**src/rtl/m_csr_pkg.sv**
```systemverilog
// Shared definitions for the machine-mode CSR file: CSR addresses, operation
// encodings, mstatus bit positions and the mtvec mode encoding.
package m_csr_pkg;

    localparam logic [11:0] CSR_MSTATUS   = 12'h300;
    localparam logic [11:0] CSR_MISA      = 12'h301;
    localparam logic [11:0] CSR_MIE       = 12'h304;
    localparam logic [11:0] CSR_MTVEC     = 12'h305;
    localparam logic [11:0] CSR_MSCRATCH  = 12'h340;
    localparam logic [11:0] CSR_MEPC      = 12'h341;
    localparam logic [11:0] CSR_MCAUSE    = 12'h342;
    localparam logic [11:0] CSR_MTVAL     = 12'h343;
    localparam logic [11:0] CSR_MIP       = 12'h344;
    localparam logic [11:0] CSR_MHARTID   = 12'hF14;
    localparam logic [11:0] CSR_MCYCLE    = 12'hB00;
    localparam logic [11:0] CSR_MCYCLEH   = 12'hB80;
    localparam logic [11:0] CSR_MINSTRET  = 12'hB02;
    localparam logic [11:0] CSR_MINSTRETH = 12'hB82;

    localparam logic [1:0] CSR_OPS_NONE  = 2'b00;
    localparam logic [1:0] CSR_OPS_WRITE = 2'b01;
    localparam logic [1:0] CSR_OPS_SET   = 2'b10;
    localparam logic [1:0] CSR_OPS_CLEAR = 2'b11;

    localparam int MSTATUS_MIE_BIT  = 3;
    localparam int MSTATUS_MPIE_BIT = 7;
    localparam int MSTATUS_MPP_LO   = 11;
    localparam int MSTATUS_MPP_HI   = 12;

    typedef enum logic [1:0] {
        MTVEC_DIRECT   = 2'b00,
        MTVEC_VECTORED = 2'b01
    } mtvec_mode_e;

endpackage

```
**src/rtl/m_csr_counter64.sv**
```systemverilog
// 64-bit counter with independently writable 32-bit halves; a write to either
// half suppresses the increment of the whole counter for that cycle.
module m_csr_counter64 (
    input  logic        i_clk,
    input  logic        i_rst_n,
    input  logic        i_inc,
    input  logic        i_wr_lo,
    input  logic        i_wr_hi,
    input  logic [31:0] i_wdata,
    output logic [63:0] o_count
);

    logic [63:0] r_count;

    always_ff @(posedge i_clk or negedge i_rst_n) begin
        if (!i_rst_n) begin
            r_count <= '0;
        end else if (i_wr_lo || i_wr_hi) begin
            if (i_wr_lo) r_count[31:0]  <= i_wdata;
            if (i_wr_hi) r_count[63:32] <= i_wdata;
        end else if (i_inc) begin
            r_count <= r_count + 64'd1;
        end
    end

    assign o_count = r_count;

endmodule

```
**src/rtl/m_csr_file.sv**
```systemverilog
// Machine-mode CSR register file with trap entry/exit state and trap vector.
// Optional mcycle/minstret counters are enabled by defining CSR_COUNTERS_EN.
module m_csr_file
    import m_csr_pkg::*;
#(
    parameter logic [31:0] HART_ID  = 32'd0,
    parameter logic [31:0] MISA_VAL = 32'h4000_1100
) (
    input  logic        i_clk,
    input  logic        i_rst_n,
    input  logic [11:0] i_csr_addr,
    input  logic [1:0]  i_csr_ops,
    input  logic        i_csr_rd_req,
    input  logic        i_csr_wr_req,
    input  logic        i_csr_src_zero,
    input  logic [31:0] i_csr_wdata,
    input  logic        i_instr_retire,
    input  logic        i_trap_valid,
    input  logic [31:0] i_trap_cause,
    input  logic [31:0] i_trap_pc,
    input  logic [31:0] i_trap_val,
    input  logic        i_mret,
    output logic [31:0] o_csr_rdata,
    output logic        o_illegal_csr,
    output logic [31:0] o_trap_vector,
    output logic [31:0] o_epc_out,
    output logic        o_mstatus_mie
);

    logic        r_mstatus_mie;
    logic        r_mstatus_mpie;
    logic [31:0] r_mie;
    logic [31:0] r_mtvec;
    logic [31:0] r_mscratch;
    logic [31:0] r_mepc;
    logic [31:0] r_mcause;
    logic [31:0] r_mtval;

    logic [31:0] w_rdata;
    logic        w_impl;
    logic [31:0] w_wval;
    logic        w_setclr;
    logic        w_wr_cand;
    logic        w_illegal;
    logic        w_we;
    mtvec_mode_e w_mtvec_mode;
    logic [31:0] w_tvec_base;

`ifdef CSR_COUNTERS_EN
    logic [63:0] w_mcycle;
    logic [63:0] w_minstret;
`endif

    always_comb begin
        w_rdata = '0;
        w_impl  = 1'b1;
        case (i_csr_addr)
            CSR_MSTATUS: begin
                w_rdata[MSTATUS_MIE_BIT]                = r_mstatus_mie;
                w_rdata[MSTATUS_MPIE_BIT]               = r_mstatus_mpie;
                w_rdata[MSTATUS_MPP_HI:MSTATUS_MPP_LO]  = 2'b11;
            end
            CSR_MISA:     w_rdata = MISA_VAL;
            CSR_MIE:      w_rdata = r_mie;
            CSR_MTVEC:    w_rdata = r_mtvec;
            CSR_MSCRATCH: w_rdata = r_mscratch;
            CSR_MEPC:     w_rdata = r_mepc;
            CSR_MCAUSE:   w_rdata = r_mcause;
            CSR_MTVAL:    w_rdata = r_mtval;
            CSR_MIP:      w_rdata = '0;
            CSR_MHARTID:  w_rdata = HART_ID;
`ifdef CSR_COUNTERS_EN
            CSR_MCYCLE:    w_rdata = w_mcycle[31:0];
            CSR_MCYCLEH:   w_rdata = w_mcycle[63:32];
            CSR_MINSTRET:  w_rdata = w_minstret[31:0];
            CSR_MINSTRETH: w_rdata = w_minstret[63:32];
`endif
            default:      w_impl = 1'b0;
        endcase
    end

    always_comb begin
        case (i_csr_ops)
            CSR_OPS_WRITE: w_wval = i_csr_wdata;
            CSR_OPS_SET:   w_wval = w_rdata | i_csr_wdata;
            CSR_OPS_CLEAR: w_wval = w_rdata & ~i_csr_wdata;
            default:       w_wval = w_rdata;
        endcase
    end

    // Set/clear with a zero source never writes, so it is legal on read-only CSRs.
    assign w_setclr      = (i_csr_ops == CSR_OPS_SET) || (i_csr_ops == CSR_OPS_CLEAR);
    assign w_wr_cand     = i_csr_wr_req && !(w_setclr && i_csr_src_zero);
    assign w_illegal     = (i_csr_rd_req || i_csr_wr_req) &&
                           (!w_impl || (w_wr_cand && (i_csr_addr[11:10] == 2'b11)));
    assign w_we          = w_wr_cand && !w_illegal && !i_trap_valid;
    assign w_mtvec_mode  = (w_wval[1:0] == MTVEC_VECTORED) ? MTVEC_VECTORED : MTVEC_DIRECT;

    always_ff @(posedge i_clk or negedge i_rst_n) begin
        if (!i_rst_n) begin
            r_mstatus_mie  <= 1'b0;
            r_mstatus_mpie <= 1'b0;
        end else if (i_trap_valid) begin
            r_mstatus_mpie <= r_mstatus_mie;
            r_mstatus_mie  <= 1'b0;
        end else if (i_mret) begin
            r_mstatus_mie  <= r_mstatus_mpie;
            r_mstatus_mpie <= 1'b1;
        end else if (w_we && (i_csr_addr == CSR_MSTATUS)) begin
            r_mstatus_mie  <= w_wval[MSTATUS_MIE_BIT];
            r_mstatus_mpie <= w_wval[MSTATUS_MPIE_BIT];
        end
    end

    always_ff @(posedge i_clk or negedge i_rst_n) begin
        if (!i_rst_n) begin
            r_mepc   <= '0;
            r_mcause <= '0;
            r_mtval  <= '0;
        end else if (i_trap_valid) begin
            r_mepc   <= {i_trap_pc[31:2], 2'b00};
            r_mcause <= i_trap_cause;
            r_mtval  <= i_trap_val;
        end else if (w_we) begin
            if (i_csr_addr == CSR_MEPC)   r_mepc   <= {w_wval[31:2], 2'b00};
            if (i_csr_addr == CSR_MCAUSE) r_mcause <= w_wval;
            if (i_csr_addr == CSR_MTVAL)  r_mtval  <= w_wval;
        end
    end

    always_ff @(posedge i_clk or negedge i_rst_n) begin
        if (!i_rst_n) begin
            r_mie      <= '0;
            r_mtvec    <= '0;
            r_mscratch <= '0;
        end else if (w_we) begin
            if (i_csr_addr == CSR_MIE)      r_mie      <= w_wval;
            if (i_csr_addr == CSR_MTVEC)    r_mtvec    <= {w_wval[31:2], w_mtvec_mode};
            if (i_csr_addr == CSR_MSCRATCH) r_mscratch <= w_wval;
        end
    end

`ifdef CSR_COUNTERS_EN
    m_csr_counter64 u_mcycle (
        .i_clk   (i_clk),
        .i_rst_n (i_rst_n),
        .i_inc   (1'b1),
        .i_wr_lo (w_we && (i_csr_addr == CSR_MCYCLE)),
        .i_wr_hi (w_we && (i_csr_addr == CSR_MCYCLEH)),
        .i_wdata (w_wval),
        .o_count (w_mcycle)
    );

    m_csr_counter64 u_minstret (
        .i_clk   (i_clk),
        .i_rst_n (i_rst_n),
        .i_inc   (i_instr_retire),
        .i_wr_lo (w_we && (i_csr_addr == CSR_MINSTRET)),
        .i_wr_hi (w_we && (i_csr_addr == CSR_MINSTRETH)),
        .i_wdata (w_wval),
        .o_count (w_minstret)
    );
`else
    logic w_unused_retire;
    assign w_unused_retire = i_instr_retire;
`endif

    // Vectored mode offsets interrupts only; cause[30:0]*4 wraps within 32 bits.
    assign w_tvec_base   = {r_mtvec[31:2], 2'b00};
    assign o_trap_vector = ((r_mtvec[1:0] == MTVEC_VECTORED) && i_trap_cause[31])
                           ? (w_tvec_base + {i_trap_cause[29:0], 2'b00})
                           : w_tvec_base;

    assign o_csr_rdata   = w_rdata;
    assign o_illegal_csr = w_illegal;
    assign o_epc_out     = r_mepc;
    assign o_mstatus_mie = r_mstatus_mie;

endmodule

```
**config.mk**
```make
export PLATFORM = ihp-sg13g2
export DESIGN_NAME = m_csr_file
export DESIGN_NICKNAME = d
export VERILOG_FILES = /design/src/rtl/m_csr_pkg.sv /design/src/rtl/m_csr_counter64.sv /design/src/rtl/m_csr_file.sv
export SDC_FILE = /design/constraint.sdc
export NUM_CORES = 1
export LEC_CHECK = 0
export ABC_AREA = 1
export BUFFER_PORTS_ARGS = -buffer_cell sg13g2_buf_2
export CAP_MARGIN = 20
export CORE_ASPECT_RATIO = 1.25
export CORE_MARGIN = 20
export CORE_UTILIZATION = 45
export DETAILED_ROUTE_END_ITERATION = 10
export GPL_TIMING_DRIVEN = 0
export PLACE_DENSITY = 0.73
export SLEW_MARGIN = 20
export SYNTH_ARGS = -nofsm -noshare
export SYNTH_HDL_FRONTEND = slang
export SYNTH_SLANG_ARGS = --single-unit
```
**constraint.sdc**
```tcl
create_clock -name i_clk -period 2.25 [get_ports i_clk]
set_input_delay 0 -clock i_clk [delete_from_list [all_inputs] [get_ports i_clk]]
set_output_delay 0 -clock i_clk [all_outputs]
set_load 0.05 [all_outputs]
```
==> flow_metrics.py, run 1 <==
metrics = {
    "grt": {
        "grt_pass1_vias": 13740,
        "grtUsageTotal_pct": 16.6,
        "grt_first_pass_wirelength_um": 113000,
        "antenna_found_initial": 0,
        "grt.overflow.total": 0,
        "grt_start_max_net_pins": 17,
    },
    "place": {
        "dp_hpwl_um": 60000,
        "dp.cells": 1720,
        "io_buffers": 237,
        "gp_congestion": 0.566,
    },
    "setup_path": {
        "r2r_end": "o_mstatus_mie$_DFFE_PN0P_",
        "start_kind": "flip-flop",
        "r2r_cells": 8,
        "worst-endpoint-required_ps": 2250,
        "crit-reg2reg-launch": "r_mtvec[3]$_DFFE_PN0P_",
        "cp_data_arrival_time_ps": 3080,
        "critPathTopFamily": "buffers and inverters",
        "critPathKind": "flip-flop to output pin",
        "crit_fanout": 2,
        "endpoint_kind": "output pin",
        "slowest_stage": "dfrbpq_2",
        "crit_top_cell": "buf_1",
        "crit_buf_inv": 24,
        "rrSetupSlack_ps": 780,
        "timing.critical_path.from": "r_mtvec[2]$_DFFE_PN0P_",
        "critPathMaxStageDelay_ps": 200,
    },
    "floorplan": {
        "ios": 248,
        "std_cell_rows": 61,
        "die_w_um": 229,
        "die_h_um": 276,
        "dieArea_mm2": 0.0631,
        "taps": 0,
        "start_util_pct": 46.2,
        "core_area_mm2": 0.0434,
    },
    "min_path": {
        "worstHoldEndpoint": "r_mscratch[23]$_DFFE_PN0P_",
        "min_path_cells": 4,
        "worstHoldPathType": "primary input to flip-flop",
        "min_from": "i_csr_wdata[23]",
    },
    "routing": {
        "wl_per_cell_um": 39.6,
        "ant_nets": 0,
        "dr.pass1.iters": 5,
        "drc": 0,
        "via_per_inst": 6.96,
        "routed_wirelength_um": 80000,
        "wl_metal4_um": 11600,
        "metal2Wirelength_um": 33300,
        "dr_total_vias": 14076,
        "metal3_length_um": 34500,
        "drt_first_iter_violations": 1395,
    },
    "status": {
        "violations": "max-fanout violations, negative setup slack",
        "outcome": "finished with violations",
    },
    "logic_synthesis": {
        "synth_xor_area_share_pct": 1.74,
        "synth_top_area_cell": "dfrbpq_1",
        "seq_area_frac_synth_pct": 46.7,
        "ys_types": 29,
        "syn_area_mm2": 0.0200,
        "ys_seq_elements": 191,
        "syn_area_per_cell_um2": 14.6,
        "synth_top_area_share_pct": 46.7,
        "synth.area.mux_share_pct": 6.62,
        "synth_warnings": 1,
        "ys_top_cells_by_area": "dfrbpq_1 47%, a22oi_1 8.7%, nand2_1 8.4%, mux2_1 6.5%, o21ai_1 5.1%",
        "synth_comb_area_leader": "compound AO/OA/AOI/OAI gates",
        "netlist_instances": 1371,
        "synth-compound-area-share_pct": 18.8,
        "synth_simple_gate_area_share_pct": 18.4,
    },
    "timing": {
        "rsz0062_at_grt": "true",
        "layout_min_cycle_time_ps": 3080,
        "fin_skew_ps": 20.8,
        "fin_ws_ps": -830,
        "setup_violations": 20,
        "fin_crit_sh_pct": 137,
        "drv_slew": 0,
        "max_slew_margin_pct": 83.3,
        "max_slew.worst_pin.slew_ps": 419,
        "finalHoldViolCount": 0,
        "setup_tns_ps": -10330,
        "fmax_mhz": 325,
        "drv_fanout": 1,
    },
    "cells_and_area": {
        "nNetsFinal": 2170,
        "fillers": 2124,
        "drive_above_1_share_pct": 19.6,
        "fin_cells": 2021,
        "ff_latch_area_mm2": 0.00936,
        "multi_input_area_mm2": 0.00931,
        "syn_to_final_growth_pct": 40.0,
        "diodes": 0,
        "fin_util_pct": 64.7,
    },
    "power_and_ir_drop": {
        "p_clk_share_pct": 35.2,
        "p_leak_nw": 1190,
        "p_per_area_mw_per_mm2": 329,
        "ir_drop_v": 0.00709,
        "combPwrFrac_pct": 13.2,
        "netSwitchingFraction_pct": 21.0,
        "p_int_w": 0.00729,
        "power_frac_seq_pct": 51.7,
        "total_power_w": 0.00923,
        "p_sw_w": 0.00194,
    },
    "clock_network": {
        "cts.sinks": 191,
        "cts_max_path_buffers": 3,
        "clk_pin_slew_ps": 30,
        "cts_made_buffers": 49,
        "htreeDepth": 5,
        "worstSkewPairLatency_ps": 390,
        "root_buffer": "buf_8",
        "cts_tree": "done",
    },
    "job": {
        "drv_cap": 0,
    },
}
## cell families after synthesis
group | count (synthesis)
mux | 73
other cells | 1
simple gates | 452
buf+inv | 247
compound gates | 383
flops | 191
xor+xnor | 24
## per-layer routing
layer | up-vias | GRT usage [%] | share of wire, %
Metal2 | 6614 | 36.7 | 42
Metal4 | 74 | 5.38 | 14
Metal5 | - | 0.161 | 0.81
Metal1 | 6161 | - | -
Metal3 | 1227 | 25.6 | 43
## cells in the mapped netlist, drive strengths merged
| cell type | count |
|---|---|
| o21ai | 112 |
| and2 | 1 |
| nand2 | 266 |
| nor2b | 6 |
| a221oi | 2 |
| nor2 | 69 |
| a21oi | 108 |
| tielo | 1 |
| buf | 86 |
| mux2 | 73 |
| and3 | 1 |
| nand2b | 28 |
| nand4 | 30 |
| a22oi | 161 |
| inv | 161 |
| xor2 | 14 |
| nand3 | 43 |
| xnor2 | 10 |
| or4 | 1 |
| nor4 | 2 |
| nor3 | 5 |
| dfrbpq | 191 |
## tightest hold or removal path, delay by kind of cell
kind,cells,cell delay (ps)
mux,1,150
compound gates,1,130
buf+inv,2,90
## through the flow
stage	setup slack, ps	hold WS, ps	instance area [um2]
3_3_place_gp	-374	206	22200
2_1_floorplan	7.47	97.0	20100
6_report	-830	28.0	28100
3_5_place_dp	-529	217	23000
5_1_grt	-1020	15.1	28100
4_1_cts	-622	0.983	28300
## worst max-delay path by stage
stage / endpoint / cells after the start
4_1_cts: o_trap_vector[7] / 36
6_report: o_trap_vector[9] / 35
3_5_place_dp: r_mtvec[14]$_DFFE_PN0P_ / 14
5_1_grt: o_trap_vector[30] / 34
2_1_floorplan: o_trap_vector[31] / 32
3_3_place_gp: r_mtval[16]$_DFFE_PN0P_ / 1
## area by class of cell
type                            instances  share of cell area [%]
Sequential cell                       191                    33.4
Multi-Input combinational cell        932                    33.2
Timing Repair Buffer                  595                    22.4
Clock buffer                           51                    5.41
Inverter                              161                    3.13
Buffer                                 86                    2.35
Tie cell                                4                   0.103
Clock inverter                          1                  0.0194
## flip-flops by register name, indices dropped and copies added (netlist names)
name and count:
r_mcause 32, r_mie 32, r_mscratch 32, r_mtval 32, r_mtvec 31, o_epc_out 30
o_mstatus_mie 1, r_mstatus_mpie 1
## layout by cell type (no fill, tap or decap), drive strengths merged, types with 2 or more instances in the layout
master       instances
buf                608
nand2              266
dfrbpq             191
inv                162
a22oi              161
dlygate4sd3        124
o21ai              112
a21oi              108
mux2                73
nor2                69
nand3               43
nand4               30
nand2b              28
xor2                14
xnor2               10
nor2b                6
nor3                 5
tielo                4
nor4                 2
a221oi               2
## power groups by stage
| stage | logic (W) | registers (W) | clock network (W) |
|---|---|---|---|
| finish | 0.00121 | 0.00477 | 0.00325 |
| global route | 0.00128 | 0.00477 | 0.00334 |
| CTS | 0.00117 | 0.00476 | 0.00319 |
| detailed placement | 0.000921 | 0.00480 | 0 |
| global placement | 0.000849 | 0.00482 | 0 |
| floorplan | 0.000398 | 0.00487 | 0 |
## timing repair
item                                    4_1_cts  5_1_grt
resized for setup                            63       47
endpoints found under the setup margin       34       96
setup buffers                               192       40
endpoints found under the hold margin       140        1
hold buffers                                123        1
gates cloned                                  0        0
pin swaps                                     6       12
No activity file was read; power rests on OpenSTA's default activity.
==> run 2, diff against run 1 <==
Settings changed: CORE_UTILIZATION 45 to 29, PLACE_DENSITY 0.73 to 0.52.
==> run 2 against run 1 <==
The run still ends with max-fanout violations, negative setup slack unresolved. Sequential share of layout area rose by 0.20 points. Critical path type unchanged. Non-clock buffer count is 89 lower. Largest cell class unchanged. Largest power group unchanged. Highest routed layer unchanged. Total power rose by 13%. First-iteration DRC count is 15% lower. Die area grew 46%. Combinational power down 5%. Critical path depth shrank 4.
==> flow_metrics.py, run 2 (synthesized netlist as in run 1, its figures left out) <==
metrics = {
    "status": {
        "outcome": "finished with violations",
        "violations": "max-fanout violations, negative setup slack",
    },
    "setup_path": {
        "critPathKind": "flip-flop to output pin",
        "slowest_stage": "dfrbpq_2",
        "critPathMaxStageDelay_ps": 210,
        "worst-endpoint-required_ps": 2250,
        "crit_fanout": 3,
        "endpoint_kind": "output pin",
        "start_kind": "flip-flop",
        "cp_data_arrival_time_ps": 2990,
        "crit_top_cell": "nand2_2",
    },
    "place": {
        "dp.cells": 1721,
        "place_area_mm2": 0.0230,
        "pre_cts_ws_ps": -791,
        "gp_congestion": 0.549,
        "io_buffers": 237,
        "dp_hpwl_um": 68200,
    },
    "timing": {
        "drv_fanout": 1,
        "rsz0062_at_grt": "true",
        "max_slew.worst_pin.slew_ps": 444,
        "fin_ws_ps": -739,
        "max_slew_margin_pct": 82.3,
        "finalHoldViolCount": 0,
        "layout_min_cycle_time_ps": 2990,
        "fin_crit_sh_pct": 133,
        "setup_violations": 16,
        "drv_slew": 0,
        "setup_tns_ps": -6530,
        "fmax_mhz": 335,
        "fin_skew_ps": 4.72,
    },
    "floorplan": {
        "die_w_um": 275,
        "ios": 248,
        "taps": 0,
        "std_cell_rows": 77,
        "core_area_mm2": 0.0683,
        "dieArea_mm2": 0.0919,
        "die_h_um": 334,
        "start_util_pct": 29.3,
    },
    "job": {
        "drv_cap": 0,
    },
    "power_and_ir_drop": {
        "p_leak_nw": 2710,
        "ir_drop_v": 0.0409,
        "p_per_area_mw_per_mm2": 374,
    },
    "cells_and_area": {
        "fin_cells": 1932,
        "nNetsFinal": 2081,
        "fin_area_mm2": 0.0279,
        "fin_util_pct": 40.8,
        "layout_commonest_cell": "buf_2",
        "mostFrequentLayoutCells": "249 x buf_2, 218 x buf_1, 213 x nand2_1",
        "diodes": 0,
        "drive_above_1_share_pct": 21.3,
        "syn_to_final_growth_pct": 39.1,
    },
    "clock_network": {
        "cts_max_path_buffers": 3,
        "clk_pin_slew_ps": 20,
        "cts_tree": "done",
        "cts_made_buffers": 49,
        "htreeDepth": 5,
        "root_buffer": "buf_16",
        "worstSkewPairLatency_ps": 290,
        "cts.sinks": 191,
    },
    "routing": {
        "via_per_inst": 6.77,
        "routed_wirelength_um": 86000,
        "metal2Wirelength_um": 39100,
        "metal3_length_um": 39500,
        "ant_nets": 0,
        "wl_per_cell_um": 44.5,
        "dr.pass1.iters": 5,
        "wl_metal4_um": 7300,
        "drt_first_iter_violations": 1179,
        "dr_total_vias": 13075,
        "drc": 0,
    },
    "grt": {
        "grt.overflow.total": 0,
        "grt_pass1_vias": 12872,
        "grtUsageTotal_pct": 12.0,
        "antenna_found_initial": 0,
        "grt_first_pass_wirelength_um": 117000,
        "grt_start_max_net_pins": 17,
    },
    "min_path": {
        "worstHoldPathType": "primary input to flip-flop",
    },
}
## run 2: cell type report
cell class | count | area (um2)
Fill cell | 4330 | 40400
Sequential cell | 191 | 9360
Multi-Input combinational cell | 932 | 9330
Timing Repair Buffer | 506 | 5380
Clock buffer | 51 | 2240
Inverter | 161 | 878
Buffer | 86 | 659
Tie cell | 4 | 29.0
Clock inverter | 1 | 5.44
## run 2: power breakdown
part           total [W]  switching [W]  internal (W)
Clock            0.00450        0.00133       0.00317
Combinational    0.00115       0.000724      0.000425
Sequential       0.00477      0.0000717       0.00470
Total             0.0104        0.00213       0.00829
## run 2: path summary, 6_finish.rpt
kind	from	to	cells after the start	slack, ps
setup / recovery	r_mtvec[3]$_DFFE_PN0P_	o_trap_vector[28]	31	-740
hold / removal	i_csr_wdata[5]	r_mtvec[5]$_DFFE_PN0P_	5	50
min in group asynchronous	i_rst_n	r_mtvec[25]$_DFFE_PN0P_	3	260
hold reg to reg	r_mtval[23]$_DFFE_PN0P_	r_mtval[23]$_DFFE_PN0P_	2	300
setup reg to reg	o_epc_out[29]$_DFFE_PN0P_	r_mtval[29]$_DFFE_PN0P_	6	1060
max in group asynchronous	i_rst_n	r_mcause[7]$_DFFE_PN0P_	6	1000
## run 2: per-stage QoR
stage	hold slack, ps	power, W
floorplan	97.0	0.00526
global placement	210	0.00572
detailed placement	215	0.00575
CTS	7.00	0.0104
global route	48.1	0.0106
finish	48.8	0.0104
## run 2: what timing repair did
| item | in CTS | in global routing |
|---|---|---|
| hold buffers | 95 | 0 |
| hold endpoints to repair | 96 | 0 |
| setup buffers | 76 | 20 |
| resized for setup | 49 | 75 |
| endpoints found under the setup margin | 150 | 190 |
| pin swaps | 7 | 13 |
## run 2: per-layer routing
metal / share of wire [%] / GRT usage (%)
Metal4: 8.5 / 1.19
Metal2: 45 / 28.2
Metal3: 46 / 19.7
Metal5: 0.13 / 0
## run 2: critical path, delay by kind of cell (launching register included)
family,cells,cell delay (ps)
AOI/OAI and AO/OA,2,190
xor gates and xnor gates,1,100
and+or+nand+nor,25,1870
buffers and inverters,3,320
DFF,1,210
==> run 3, diff against run 2 <==
Clock period 2.25 ns to 3.2 ns, I/O delays scaled along.
==> run 3 against run 2 <==
The flow finishes with violations (max-fanout violations). Critical path type unchanged. Final cell count shrank 3.2%. Critical endpoint is now o_trap_vector[30]. Count of clock-buffer cells in the layout decreased by 2. Worst hold slack worse by 0.69 ps. Non-clock buffer count shrank 60.
==> flow_metrics.py, run 3 (synthesized netlist as in run 1, its figures left out) <==
metrics = {
    "floorplan": {
        "core_area_mm2": 0.0683,
        "ios": 248,
        "start_util_pct": 29.3,
        "die_h_um": 334,
        "die_w_um": 275,
        "std_cell_rows": 77,
        "taps": 0,
        "dieArea_mm2": 0.0919,
    },
    "place": {
        "io_buffers": 237,
        "place_area_mm2": 0.0230,
        "dp_hpwl_um": 69500,
        "gp_congestion": 0.551,
    },
    "job": {
        "drv_cap": 0,
    },
    "clock_network": {
        "root_buffer": "buf_16",
        "cts_tree": "done",
        "cts.sinks": 191,
        "htreeDepth": 5,
        "clk_pin_slew_ps": 20,
        "cts_made_buffers": 49,
        "cts_max_path_buffers": 3,
        "worstSkewPairLatency_ps": 290,
    },
    "cells_and_area": {
        "fin_area_mm2": 0.0268,
        "fillers": 4391,
        "drive_above_1_share_pct": 17.9,
        "syn_to_final_growth_pct": 33.9,
        "diodes": 0,
        "nNetsFinal": 2021,
        "layout_commonest_cell": "buf_2",
        "mostFrequentLayoutCells": "242 x buf_2, 231 x nand2_1, 193 x buf_1",
    },
    "power_and_ir_drop": {
        "p_leak_nw": 2760,
        "netSwitchingFraction_pct": 20.3,
        "p_sw_w": 0.00148,
        "combPwrFrac_pct": 10.5,
        "power_frac_seq_pct": 46.2,
        "p_int_w": 0.00578,
        "p_clk_share_pct": 43.3,
        "ir_drop_v": 0.00545,
        "p_per_area_mw_per_mm2": 271,
    },
    "routing": {
        "dr_total_vias": 12888,
        "via_per_inst": 6.89,
        "metal3_length_um": 39600,
        "drc": 0,
        "wl_metal4_um": 6590,
        "top_layer": "Metal5",
        "dr.pass1.iters": 5,
        "ant_nets": 0,
        "drt_first_iter_violations": 1152,
        "metal2Wirelength_um": 39900,
        "routed_wirelength_um": 86400,
        "wl_per_cell_um": 46.2,
    },
    "setup_path": {
        "r2r_end": "r_mtval[29]$_DFFE_PN0P_",
        "crit-reg2reg-launch": "o_epc_out[29]$_DFFE_PN0P_",
        "crit_top_cell": "nand2_2",
        "critPathMaxStageDelay_ps": 210,
        "start_kind": "flip-flop",
        "endpoint_kind": "output pin",
        "rrSetupSlack_ps": 1970,
        "crit_fanout": 4,
        "r2r_cells": 6,
        "worst-endpoint-required_ps": 3200,
        "critPathKind": "flip-flop to output pin",
        "slowest_stage": "dfrbpq_2",
        "cp_data_arrival_time_ps": 2920,
    },
    "timing": {
        "rsz0062_at_grt": "false",
        "max_slew.worst_pin.slew_ps": 475,
        "layout_min_cycle_time_ps": 2920,
        "setup_tns_ps": 0,
        "drv_slew": 0,
        "fin_skew_ps": 6.87,
        "drv_fanout": 1,
        "max_slew_margin_pct": 81.1,
        "fmax_mhz": 342,
        "setup_violations": 0,
        "fin_crit_sh_pct": 91.2,
        "finalHoldViolCount": 0,
    },
    "min_path": {
        "worstHoldEndpoint": "o_epc_out[21]$_DFFE_PN0P_",
        "worstHoldPathType": "primary input to flip-flop",
        "min_path_cells": 3,
        "min_from": "i_trap_pc[21]",
    },
    "status": {
        "violations": "max-fanout violations",
        "outcome": "finished with violations",
    },
    "grt": {
        "grt_pass1_vias": 12560,
        "antenna_found_initial": 0,
        "grt_start_max_net_pins": 17,
        "grt_first_pass_wirelength_um": 116000,
        "grtUsageTotal_pct": 12.0,
        "grt.overflow.total": 0,
    },
}
==> run 3: layout make-up <==
class	count	area [um2]	share of cell area [%]
Buffer	86	651	2.43
Clock buffer	49	2220	8.28
Clock inverter	1	5.44	0.0203
Inverter	161	878	3.27
Multi-Input combinational cell	932	9150	34.1
Sequential cell	191	9360	34.9
Tie cell	4	29.0	0.108
Timing Repair Buffer	446	4530	16.9
==> run 3: critical path: cells and delay by family, from the launching register on <==
kind,cells,cell delay (ps)
buffers and inverters,1,140
DFF,1,210
and+or+nand+nor,30,2130
AOI/OAI and AO/OA,1,140
==> run 3: worst max path at each step <==
stage                           startpoint                       to  slack (ps)
floorplan           r_mtvec[2]$_DFFE_PN0P_        o_trap_vector[31]         930
global placement                   i_rst_n   r_mtval[6]$_DFFE_PN0P_         380
detailed placement           i_csr_addr[4]  r_mtvec[12]$_DFFE_PN0P_         260
CTS                 r_mtvec[2]$_DFFE_PN0P_        o_trap_vector[31]         140
global route        r_mtvec[2]$_DFFE_PN0P_        o_trap_vector[31]           9
finish              r_mtvec[2]$_DFFE_PN0P_        o_trap_vector[30]         280
==> run 3: per-layer routing <==
metal	track usage, %	vias to the layer above
Metal3	19.7	685
Metal1	-	5857
Metal4	0.974	34
Metal2	28.4	6312
Metal5	0	-
==> run 3: power by group through the flow <==
stage	clock network [W]	logic (W)	registers (W)
detailed placement	0	0.000679	0.00337
global route	0.00323	0.000814	0.00336
global placement	0	0.000633	0.00339
CTS	0.00313	0.000754	0.00335
floorplan	0	0.000280	0.00342
finish	0.00315	0.000761	0.00335
==> run 3: repair_timing <==
action | 4_1_cts | 5_1_grt
endpoints found under the setup margin | 0 | 3
hold buffers | 95 | 0
setup buffers | 0 | 2
resized for setup | 0 | 3
hold endpoints to repair | 96 | 0
==> run 3: stage by stage <==
stage	util (%)	worst slack (ps)	std cells	hold WS [ps]	total power, W
6_report	39.3	280	1870	48.1	0.00726
3_3_place_gp	32.5	380	1611	221	0.00402
2_1_floorplan	-	927	1374	97.0	0.00370
3_5_place_dp	33.7	263	1723	225	0.00405
4_1_cts	39.2	138	1868	15.1	0.00723
5_1_grt	39.3	9.50	1870	26.8	0.00740
